### src/rtl/tx_frame_scheduler.sv
// tx_frame_scheduler: two-requester round-robin frame scheduler that hands
// one frame at a time to a serial transmitter and reports completion.
// Optional feature macro: TX_SCHED_CRC_EN adds a CRC-8 pass (poly 0x07,
// init 0x00, MSB first) over the frame bytes before launch; without it the
// crc output is tied to 8'h00 and launch follows the grant directly.
module tx_frame_scheduler (
    input  logic         clk,
    input  logic         reset_n,
    input  logic [1:0]   req_valid,
    input  logic [3:0]   req_size0,
    input  logic [3:0]   req_size1,
    input  logic [127:0] req_bits0,
    input  logic [127:0] req_bits1,
    output logic [1:0]   req_ack,
    input  logic [7:0]   cfg_baud,
    input  logic         cfg_baud_we,
    input  logic         txi,
    output logic         tf,
    output logic [3:0]   framesize,
    output logic [127:0] framebits,
    output logic [7:0]   crc,
    output logic [7:0]   baudrate,
    output logic         busy,
    output logic         done,
    output logic         done_id,
    output logic         err
);

    typedef enum logic [2:0] {
        ST_IDLE       = 3'd0,
        ST_CRC        = 3'd1,
        ST_LAUNCH     = 3'd2,
        ST_WAIT_START = 3'd3,
        ST_WAIT_END   = 3'd4
    } state_t;

    state_t         state_q, state_d;
    logic           last_q, last_d;
    logic           gnt_id_q, gnt_id_d;
    logic [3:0]     size_q, size_d;
    logic [127:0]   bits_q, bits_d;
    logic [7:0]     baud_out_q, baud_out_d;
    logic [7:0]     baud_reg_q, baud_reg_d;
    logic [3:0]     wait_cnt_q, wait_cnt_d;
    logic           done_q, done_d;
    logic           done_id_q, done_id_d;
    logic           err_q, err_d;

    logic           gnt_any_s;
    logic           gnt_sel_s;
    logic [3:0]     sel_size_s;
    logic [127:0]   sel_bits_s;

`ifdef TX_SCHED_CRC_EN
    logic [7:0]     crc_q, crc_d;
    logic [3:0]     byte_idx_q, byte_idx_d;

    // One byte of CRC-8 (poly 0x07), MSB first.
    function automatic logic [7:0] crc8_byte(input logic [7:0] c_in, input logic [7:0] data);
        logic [7:0] c;
        c = c_in ^ data;
        for (int i = 0; i < 8; i++) begin
            if (c[7]) begin
                c = {c[6:0], 1'b0} ^ 8'h07;
            end else begin
                c = {c[6:0], 1'b0};
            end
        end
        return c;
    endfunction
`endif

    // Round-robin arbitration: on a tie the requester not granted last wins.
    always_comb begin
        gnt_any_s = (state_q == ST_IDLE) && (req_valid != 2'b00) && txi;
        if (req_valid == 2'b11) begin
            gnt_sel_s = ~last_q;
        end else begin
            gnt_sel_s = req_valid[1];
        end
        if (gnt_sel_s) begin
            sel_size_s = req_size1;
            sel_bits_s = req_bits1;
        end else begin
            sel_size_s = req_size0;
            sel_bits_s = req_bits0;
        end
    end

    // Ack is combinational so it lands in the grant cycle; masked during reset.
    always_comb begin
        if (gnt_any_s && reset_n) begin
            req_ack = gnt_sel_s ? 2'b10 : 2'b01;
        end else begin
            req_ack = 2'b00;
        end
    end

    // Next-state and datapath update for the frame sequencer.
    always_comb begin
        state_d    = state_q;
        last_d     = last_q;
        gnt_id_d   = gnt_id_q;
        size_d     = size_q;
        bits_d     = bits_q;
        baud_out_d = baud_out_q;
        wait_cnt_d = wait_cnt_q;
        done_d     = 1'b0;
        done_id_d  = done_id_q;
        err_d      = 1'b0;
`ifdef TX_SCHED_CRC_EN
        crc_d      = crc_q;
        byte_idx_d = byte_idx_q;
`endif
        // A zero divisor is never stored.
        if (cfg_baud_we && (cfg_baud != 8'h00)) begin
            baud_reg_d = cfg_baud;
        end else begin
            baud_reg_d = baud_reg_q;
        end

        case (state_q)
            ST_IDLE: begin
                if (gnt_any_s) begin
                    last_d     = gnt_sel_s;
                    gnt_id_d   = gnt_sel_s;
                    size_d     = sel_size_s;
                    bits_d     = sel_bits_s;
                    // A same-cycle baud write applies to this grant.
                    baud_out_d = baud_reg_d;
`ifdef TX_SCHED_CRC_EN
                    crc_d      = 8'h00;
                    byte_idx_d = 4'd0;
`endif
                    if (sel_size_s == 4'd0) begin
                        done_d    = 1'b1;
                        done_id_d = gnt_sel_s;
                        state_d   = ST_IDLE;
                    end else begin
`ifdef TX_SCHED_CRC_EN
                        state_d = ST_CRC;
`else
                        state_d = ST_LAUNCH;
`endif
                    end
                end else begin
                    state_d = ST_IDLE;
                end
            end
            ST_CRC: begin
`ifdef TX_SCHED_CRC_EN
                crc_d      = crc8_byte(crc_q, bits_q[{byte_idx_q, 3'b000} +: 8]);
                byte_idx_d = byte_idx_q + 4'd1;
                if (byte_idx_q == (size_q - 4'd1)) begin
                    state_d = ST_LAUNCH;
                end else begin
                    state_d = ST_CRC;
                end
`else
                state_d = ST_IDLE;
`endif
            end
            ST_LAUNCH: begin
                wait_cnt_d = 4'd0;
                state_d    = ST_WAIT_START;
            end
            ST_WAIT_START: begin
                if (!txi) begin
                    state_d = ST_WAIT_END;
                end else if (wait_cnt_q == 4'd13) begin
                    // Fourteen idle cycles here puts done/err 15 cycles after tf.
                    done_d    = 1'b1;
                    err_d     = 1'b1;
                    done_id_d = gnt_id_q;
                    state_d   = ST_IDLE;
                end else begin
                    wait_cnt_d = wait_cnt_q + 4'd1;
                end
            end
            ST_WAIT_END: begin
                if (txi) begin
                    done_d    = 1'b1;
                    done_id_d = gnt_id_q;
                    state_d   = ST_IDLE;
                end else begin
                    state_d = ST_WAIT_END;
                end
            end
            default: begin
                state_d = ST_IDLE;
            end
        endcase
    end

    // State and datapath registers; reset discards any in-flight frame.
    always_ff @(posedge clk or negedge reset_n) begin
        if (!reset_n) begin
            state_q    <= ST_IDLE;
            last_q     <= 1'b1;
            gnt_id_q   <= 1'b0;
            size_q     <= 4'd0;
            bits_q     <= 128'd0;
            baud_out_q <= 8'd16;
            baud_reg_q <= 8'd16;
            wait_cnt_q <= 4'd0;
            done_q     <= 1'b0;
            done_id_q  <= 1'b0;
            err_q      <= 1'b0;
        end else begin
            state_q    <= state_d;
            last_q     <= last_d;
            gnt_id_q   <= gnt_id_d;
            size_q     <= size_d;
            bits_q     <= bits_d;
            baud_out_q <= baud_out_d;
            baud_reg_q <= baud_reg_d;
            wait_cnt_q <= wait_cnt_d;
            done_q     <= done_d;
            done_id_q  <= done_id_d;
            err_q      <= err_d;
        end
    end

`ifdef TX_SCHED_CRC_EN
    // CRC accumulator and byte pointer.
    always_ff @(posedge clk or negedge reset_n) begin
        if (!reset_n) begin
            crc_q      <= 8'h00;
            byte_idx_q <= 4'd0;
        end else begin
            crc_q      <= crc_d;
            byte_idx_q <= byte_idx_d;
        end
    end
    assign crc = crc_q;
`else
    assign crc = 8'h00;
`endif

    assign tf        = (state_q == ST_LAUNCH);
    assign busy      = (state_q != ST_IDLE);
    assign framesize = size_q;
    assign framebits = bits_q;
    assign baudrate  = baud_out_q;
    assign done      = done_q;
    assign done_id   = done_id_q;
    assign err       = err_q;

endmodule
### config.mk
export PLATFORM = asap7
export DESIGN_NAME = tx_frame_scheduler
export DESIGN_NICKNAME = d
export VERILOG_FILES = /design/src/rtl/tx_frame_scheduler.sv
export SDC_FILE = /design/constraint.sdc
export NUM_CORES = 1
export LEC_CHECK = 0
export BUFFER_PORTS_ARGS = -buffer_cell BUFx4_ASAP7_75t_R
export CAP_MARGIN = 20
export CORE_MARGIN = 1
export CORE_UTILIZATION = 54
export CORNER = TC
export DETAILED_ROUTE_END_ITERATION = 8
export PLACE_DENSITY_LB_ADDON = 0.2
export SYNTH_ARGS = -nofsm -noshare
export SYNTH_HDL_FRONTEND = slang
export SYNTH_SLANG_ARGS = --single-unit
export TNS_END_PERCENT = 10
### constraint.sdc
# times in ps, capacitances in fF
create_clock -name clk -period 555 [get_ports clk]
set_input_delay 55.5 -clock clk [delete_from_list [all_inputs] [get_ports clk]]
set_output_delay 55.5 -clock clk [all_outputs]
set_load 0.5 [all_outputs]
==> results of run 1 <==
-- layout by cell type (no fill, tap or decap), types with 4 or more instances in the layout --
| cell | count |
|---|---|
| OA211x2 | 6 |
| OA21x2 | 140 |
| AND2x2 | 263 |
| AND3x1 | 6 |
| INVx1 | 157 |
| NAND2x1 | 17 |
| NOR2x1 | 4 |
| BUFx4 | 425 |
| BUFx10 | 16 |
| TIEHIx1 | 160 |
| BUFx2 | 8 |
| AOI21x1 | 7 |
| INVx4 | 6 |
| OR4x1 | 4 |
| AO21x1 | 12 |
| TIELOx1 | 8 |
| BUFx6f | 4 |
| BUFx3 | 5 |
| DFFASRHQNx1 | 160 |
| OR3x1 | 130 |
-- layout make-up --
| type | instances | area (µm²) | area share [%] |
|---|---|---|---|
| multi-input combinational | 604 | 56.03 | 30.45 |
| timing repair buffer | 440 | 44.80 | 24.35 |
| sequential | 160 | 60.65 | 32.96 |
| tap | 114 | 3.324 | 1.806 |
| clock inverter | 11 | 1.210 | 0.6576 |
| inverter | 157 | 6.867 | 3.732 |
| tie | 168 | 7.348 | 3.993 |
| clock buffer | 20 | 3.791 | 2.060 |
-- cell families after synthesis --
kind of cell,share of synthesized area (%)
buf+inv,9.789
simple gates,29.32
compound gates,13.96
other cells,0.06759
flops,46.86
-- synthesized netlist by cell type, types with 2 or more instances --
cell	number	area [µm²]
BUFx3	13	1.137
OA21x2	140	14.29
AND3x1	6	0.5249
DFFASRHQNx1	160	60.65
AO32x1	2	0.2333
OR4x1	4	0.4082
AO21x1	13	1.137
AOI21x1	7	0.8165
BUFx2	54	3.937
OAI21x1	2	0.2333
INVx1	157	6.867
AND2x2	263	23.01
AND4x1	2	0.2041
NOR2x1	4	0.3499
OA211x2	6	0.6998
BUFx4f	5	0.5832
OR3x1	130	11.37
NAND2x1	17	1.487
-- worst max path at each step --
stage                                 from                        end  slack, ps  cells past startpoint
finish              state_q[2]$_DFFE_PN0P_                 req_ack[0]        145                      5
global route        state_q[2]$_DFFE_PN0P_                 req_ack[0]        129                      5
CTS                 state_q[2]$_DFFE_PN0P_                 req_ack[0]        143                      5
global placement    state_q[2]$_DFFE_PN0P_  framebits[20]$_DFFE_PN0P_        206                      5
detailed placement  state_q[2]$_DFFE_PN0P_  framebits[15]$_DFFE_PN0P_        203                      5
floorplan           state_q[2]$_DFFE_PN0P_                 req_ack[0]        282                      7
-- state kept, by name (all words and copies together), names as in the netlist, 3 cells and up --
register / count
baud_reg_q: 8
baudrate: 8
framebits: 128
framesize: 4
state_q: 3
wait_cnt_q: 4
-- per-layer routing --
layer	global-route usage (%)	wire length, µm
M2	27.70	1035
M3	23.78	1454
M4	8.410	614
M5	6.065	252
M6	0	0
M7	0	0
-- power breakdown --
group          total (W)  internal [W]  switching, W
Clock           0.000289      0.000149      0.000139
Sequential      0.000641      0.000586     0.0000550
Combinational   0.000912      0.000565      0.000348
-- stage by stage --
step / area, µm² / cells / utilization, %
after floorplan: 136.7 / 1162 / -
after global placement: 178.5 / 1636 / 75.11
after detailed placement: 178.5 / 1636 / 75.11
after CTS: 183.7 / 1669 / 77.27
after global routing: 184.0 / 1674 / 77.43
final: 184.0 / 1674 / 77.43
-- repair_timing --
item / in CTS / in global routing
hold buffers: 2 / 5
endpoints found under the hold margin: 2 / 5
gates resized for setup: 0 / 0
==> metrics.txt, run 1 <==
CTS Root Cell=BUFx4; Cell Pwr Density=10010 mW/mm²; Reg2Reg Depth=5; final net count=1826; Slew Limit Headroom=3.712%; WS Path Type=reg -> out; vias per inst=6.397; Die Area=305.6 µm²; clock transition at the registers of the reported paths=17 ps; Worst setup SP type=flip-flop; setup ws final=144.6 ps; RSZ-0062 raised after global routing=no; synthesized instance count=996; Die Y-Extent=17.48 µm; H-tree Lvls=4; fillers=1240; status=finished, final reports clean; Worst path max stage delay=84 ps; CTS Buffer Depth=2; YS warnings=1; Synth Flop Type=DFFASRHQNx1; Syn Std Cell Area=129.4 µm²; Power, Total=0.001841 W; Core Area=237.7 µm²; final setup TNS=0 ps; IO buf count=424; Min-Delay Startpoint=cfg_baud[0]; first-pass GRT wire length=5.148 mm; Achievable Freq=2436 MHz; WHS=4.654 ps; sequential area share after synthesis=46.86%; Final Max Slew Viols=0; TritonCTS clock tree=done; Crit-path slowest cell=DFFASRHQNx1; Largest delay share family, worst path=simple AND/OR/NAND/NOR gates; Crit Path Max Fanout=27; DR pass1 iterations=4; DRC viols=0; period utilization=73.95%; Buf+Inv Stages, Crit Path=1; Leak=149.1 nW; largest net degree at the start of global routing=102; min cycle time layout=410.4 ps; # IOs=433; DR WL/cell=2.005 µm; worst-path cell chain=AND3x4 -> AND2x4 -> OA21x2 -> AND3x1 -> BUFx4; number of cells on the worst hold path=2; Max rail drop VDD=3.945 mV; post-synthesis register bit count=160; Clock Sinks=160; TritonCTS buffer count=17; Place WS=202.7 ps; Overflow after GRT=0; worst r2r src=state_q[2]$_DFFE_PN0P_; worst-margin pin slew=308.1 ps; # diodes=0; initial core utilization=54.45%; Setup Fix Bufs, Post-CTS=0; Setup-failing EPs final=0; r2r setup slk=188 ps; width of the die=17.48 µm; Worst Path Required=500 ps; fraction of layout cells with a size suffix above 1=56.67%; capturing point of the worst reg2reg path=framebits[16]$_DFFE_PN0P_; ys async rst share=100.0%; All-Layer GR Usage=13.20%; DR iter-0 viols=169; Final ANT Viol Nets=0; MaxCap Viol Count=0; global placer's final weighted congestion=0.5797; Distinct cells, synth=29; Arrival @ worst endpoint=355 ps; Vias=10709; Clock Latency Late Sink=85 ps; Worst Skew=5.667 ps; # rows=57; Worst Hold End=baud_reg_q[0]$_DFF_PN0_; P&R area growth vs syn=42.19%; post-DP HPWL=2.542 mm; kind of end point of the critical path=primary output; final hold vios=0; Syn Area/Cell=0.1299 µm²; vias in the first global route=10235; worst hold path class=in -> reg; DRT Wirelength=3.357 mm
Note: power is estimated with default switching activity, not from simulation.
==> run 2, diff against run 1 <==
CORE_UTILIZATION = 45   (was 54)
clock period = 340 ps   (was 555 ps; I/O delays follow)
==> metrics.txt, run 2 (synthesized netlist as in run 1, its figures left out) <==
status=finished, final reports clean; DR pass1 iterations=4; most frequent cells in the layout=425 x BUFx4, 263 x AND2x2, 160 x DFFASRHQNx1, 160 x TIEHIx1, 157 x INVx1; # diodes=0; Final Instance Count excl. Fillers=1716; clock power share=15.8%; DR iter-0 viols=194; Sw Pwr=0.0008891 W; Crit Path Max Fanout=85; IO buf count=424; area of placed instances=179.4 µm²; # rows=62; Achievable Freq=3003 MHz; WS Path Type=reg -> reg; CTS Root Cell=BUFx4; initial core utilization=45.74%; Final ANT Viol Nets=0; global placer's final weighted congestion=0.5648; Cell Pwr Density=16230 mW/mm²; # IOs=433; placed cells=1650; final hold vios=0; TritonCTS clock tree=done; All-Layer GR Usage=11.63%; largest net degree at the start of global routing=112; kind of end point of the critical path=flip-flop; WL M3=1.475 mm; combinational cell fraction of total power=50.0%; sequential share of power=34.2%; DRT Wirelength=3.462 mm; DRC viols=0; MaxCap Viol Count=0; Setup-failing EPs final=0; most common cell after layout, fill and taps aside=BUFx4; max reg flops=128; Die Y-Extent=18.96 µm; final net count=1858; RSZ-0062 raised after global routing=yes; Die Area=359.4 µm²; first-pass GRT wire length=5.320 mm; Place WS=50.91 ps; Worst Path Required=417 ps; fillers=1551; M4 routed WL=570 µm; wire length on M2=1.191 mm; Overflow after GRT=0; setup ws final=7.044 ps; Leak=153.4 nW; min cycle time layout=333.0 ps; vias per inst=6.347; worst-margin pin slew=264.8 ps; Clock Latency Late Sink=87 ps; clock transition at the registers of the reported paths=16 ps; Final Max Slew Viols=0; vias in the first global route=10179; Max rail drop VDD=6.025 mV; post-DP HPWL=2.565 mm; TritonCTS buffer count=17; H-tree Lvls=4; Slew Limit Headroom=17.26%; final setup TNS=0 ps; switching share of total power=29.25%; CTS Buffer Depth=2; WHS=3.113 ps; Worst setup SP type=flip-flop; post-route cell area=187.3 µm²; DR WL/cell=2.017 µm; Worst Skew=6.324 ps; Clock Sinks=160; Vias=10891; Pint=0.002151 W; period utilization=97.93%; width of the die=18.96 µm; Arrival @ worst endpoint=410 ps; fraction of layout cells with a size suffix above 1=57.54%; P&R area growth vs syn=44.70%; worst hold path class=in -> reg; Core Area=282.9 µm²
## run 2: cell count changes in the layout (fill, tap and decap cells not counted)
cell and delta:
BUFx2 +22, BUFx3 +5, INVx4 -4, INVx5 +3
BUFx10 +2, BUFx6f +2, INVx3 +2, BUFx24 +1
CKINVDCx5p33 -1
## run 2: layout make-up
| type | count | area, µm² | share of cell area, % |
|---|---|---|---|
| multi-input cells | 604 | 56.03 | 29.92 |
| inverters | 157 | 6.867 | 3.667 |
| clock inverters | 11 | 0.9914 | 0.5294 |
| flip-flops and latches | 160 | 60.65 | 32.39 |
| clock buffers | 20 | 3.922 | 2.094 |
| repair buffers | 472 | 47.85 | 25.55 |
| tie cells | 168 | 7.348 | 3.924 |
| well taps | 124 | 3.616 | 1.931 |
## run 2: metal layers
metal	vias to the layer above	global-route usage, %	part of all wire (%)
M7	-	0	0
M5	0	4.820	6.5
M4	235	7.489	16
M3	896	20.44	43
M1	4105	-	-
M6	0	0	0
M2	5655	25.33	34
## run 2: power by group through the flow
stage                     clock network [W]  registers, W  logic [W]
final                              0.000481       0.00104    0.00152
after global routing               0.000502       0.00105    0.00160
after CTS                          0.000485       0.00104    0.00151
after detailed placement                  0       0.00106    0.00150
after global placement                    0       0.00105    0.00149
after floorplan                           0       0.00105   0.000889
## run 2: worst max-delay path, stage by stage, from the launching register on
cell	delay, ps
DFFASRHQNx1	56
INVx1	24
AOI21x1	21
BUFx6f	29
AND2x2	61
OR3x1	32
OA21x2	20
## run 2: worst paths after layout
check	start	endpoint	slack, ps	depth (start not counted)
hold / removal	req_size0[2]	state_q[1]$_DFFE_PN0P_	3	4
max in group asynchronous	reset_n	baud_reg_q[4]$_DFF_PN1_	194	5
setup / recovery	last_q$_DFFE_PN1P_	framebits[67]$_DFFE_PN0P_	7	6
hold reg to reg	framesize[2]$_DFFE_PN0P_	framesize[2]$_DFFE_PN0P_	58	1
setup reg to reg	last_q$_DFFE_PN1P_	framebits[67]$_DFFE_PN0P_	7	6
min in group asynchronous	reset_n	framebits[79]$_DFFE_PN0P_	14	4
## run 2: repair_timing
| action | in CTS | in global routing |
|---|---|---|
| setup buffers | 1 | 3 |
| hold buffers | 28 | 2 |
| resized for setup | 0 | 0 |
| setup endpoints to repair | 1 | 27 |
| pin swaps | 0 | 17 |
| hold endpoints to repair | 39 | 23 |
## run 2: stage by stage
stage                     utilization, %  total power (W)
final                              66.19         0.003040
after global routing               66.19         0.003149
after CTS                          65.89         0.003043
after detailed placement           63.40         0.002555
after global placement             63.40         0.002545
after floorplan                        -         0.001936
==> run 3, diff against run 2 <==
RECOVER_POWER = 25   (was unset)
==> metrics.txt, run 3 (synthesized netlist as in run 1, its figures left out) <==
largest net degree at the start of global routing=112; RSZ-0062 raised after global routing=yes; most frequent cells in the layout=425 x BUFx4, 263 x AND2x2, 160 x DFFASRHQNx1, 160 x TIEHIx1, 157 x INVx1; Die Y-Extent=18.96 µm; DR iter-0 viols=173; TritonCTS buffer count=17; Achievable Freq=3019 MHz; Clock Sinks=160; All-Layer GR Usage=11.63%; Core Area=282.9 µm²; Setup-failing EPs final=0; CTS Buffer Depth=2; status=finished, final reports clean; max reg flops=128; DRT Wirelength=3.464 mm; # IOs=433; Final Instance Count excl. Fillers=1716; DR WL/cell=2.019 µm; CTS Root Cell=BUFx4; Max rail drop VDD=6.026 mV; # diodes=0; worst r2r src=last_q$_DFFE_PN1P_; H-tree Lvls=4; WHS=2.771 ps; r2r setup slk=9 ps; Largest delay share family, worst path=simple AND/OR/NAND/NOR gates; placed cells=1650; vias per inst=6.351; Worst setup SP type=flip-flop; final net count=1858; Buf+Inv Stages, Crit Path=2; capturing point of the worst reg2reg path=framebits[67]$_DFFE_PN0P_; Crit Path Max Fanout=85; period utilization=97.43%; first-pass GRT wire length=5.320 mm; Final Util=66.04%; Slew Limit Headroom=18.97%; worst-margin pin slew=259.3 ps; critical path depth=6; Worst path max stage delay=60 ps; Arrival @ worst endpoint=409 ps; most common cell after layout, fill and taps aside=BUFx4; IO buf count=424; crit path from=last_q$_DFFE_PN1P_; CP endpoint=framebits[67]$_DFFE_PN0P_; global placer's final weighted congestion=0.5648; kind of end point of the critical path=flip-flop; width of the die=18.96 µm; cts repair resizes=0; worst-path cell chain=INVx1 -> AOI21x1 -> BUFx6f -> AND2x2 -> OR3x1 -> OA21x2; Vias=10899; post-DP HPWL=2.565 mm; MaxCap Viol Count=0; Die Area=359.4 µm²; worst hold path class=in -> reg; TritonCTS clock tree=done; final hold vios=0; DR pass1 iterations=4; Cell Pwr Density=16260 mW/mm²; Final ANT Viol Nets=0; min cycle time layout=331.2 ps; initial core utilization=45.74%; Final Max Slew Viols=0; Worst Skew=6.852 ps; Clock Latency Late Sink=87 ps; WS Path Type=reg -> reg; # rows=62; vias in the first global route=10179; DRC viols=0; Leak=152.6 nW; Worst Path Required=418 ps; Crit-path slowest cell=AND2x2; fraction of layout cells with a size suffix above 1=57.54%; clock transition at the registers of the reported paths=16 ps; Overflow after GRT=0; Reg2Reg Depth=6; P&R area growth vs syn=44.36%
run 3: per-layer routing:
metal,track usage [%],vias to the layer above,wire length (µm)
M1,-,4105,-
M2,25.33,5669,1181
M3,20.44,895,1486
M4,7.489,230,573
M5,4.820,0,222
M6,0,0,0
M7,0,-,0
run 3: how the worst min path moves through the flow:
stage            startpoint                 endpoint  slack (ps)  depth (start not counted)
5_1_grt        req_size0[2]   state_q[1]$_DFFE_PN0P_        0.09                          4
4_1_cts         cfg_baud[3]  baud_reg_q[3]$_DFF_PN0_         0.5                          3
2_1_floorplan       reset_n  baud_reg_q[4]$_DFF_PN1_           7                          0
3_3_place_gp        reset_n  baudrate[6]$_DFFE_PN0P_          50                          1
3_5_place_dp        reset_n  baudrate[3]$_DFFE_PN0P_          49                          1
6_report       req_size0[2]   state_q[1]$_DFFE_PN0P_           3                          4
run 3: area by class of cell:
type / count / area [µm²]
clock buffer: 20 / 3.922
timing repair buffer: 472 / 47.41
inverter: 157 / 6.867
fill: 1552 / 96.10
sequential: 160 / 60.65
clock inverter: 11 / 0.9914
multi-input combinational: 604 / 56.03
tap: 124 / 3.616
tie: 168 / 7.348
run 3: per-stage QoR:
stage	worst slack, ps	setup TNS [ps]	total power [W]	cell area [µm²]
floorplan	70.01	0	0.001936	136.7
global placement	52.29	0	0.002545	179.4
detailed placement	50.91	0	0.002555	179.4
CTS	4.796	0	0.003043	186.4
global route	-4.505	-4.505	0.003148	186.8
finish	8.754	0	0.003038	186.8
run 3: worst register-to-register path: stages, from the launching register on:
cell and delay, ps:
DFFASRHQNx1 56, INVx1 24, AOI21x1 21, BUFx6f 30, AND2x2 139, OR3x1 33
OA21x2 20
run 3: power breakdown:
part / leakage [nW] / internal [W] / total, W / switching, W
combinational: 116 / 0.000940 / 0.00152 / 0.000578
sequential: 29.4 / 0.000955 / 0.00104 / 0.0000842
clock: 6.99 / 0.000254 / 0.000481 / 0.000227
run 3: what timing repair did:
item	CTS	global route
endpoints found under the setup margin	1	27
endpoints found under the hold margin	39	23
pin swaps	0	17
hold buffers	28	2
setup buffers	1	3
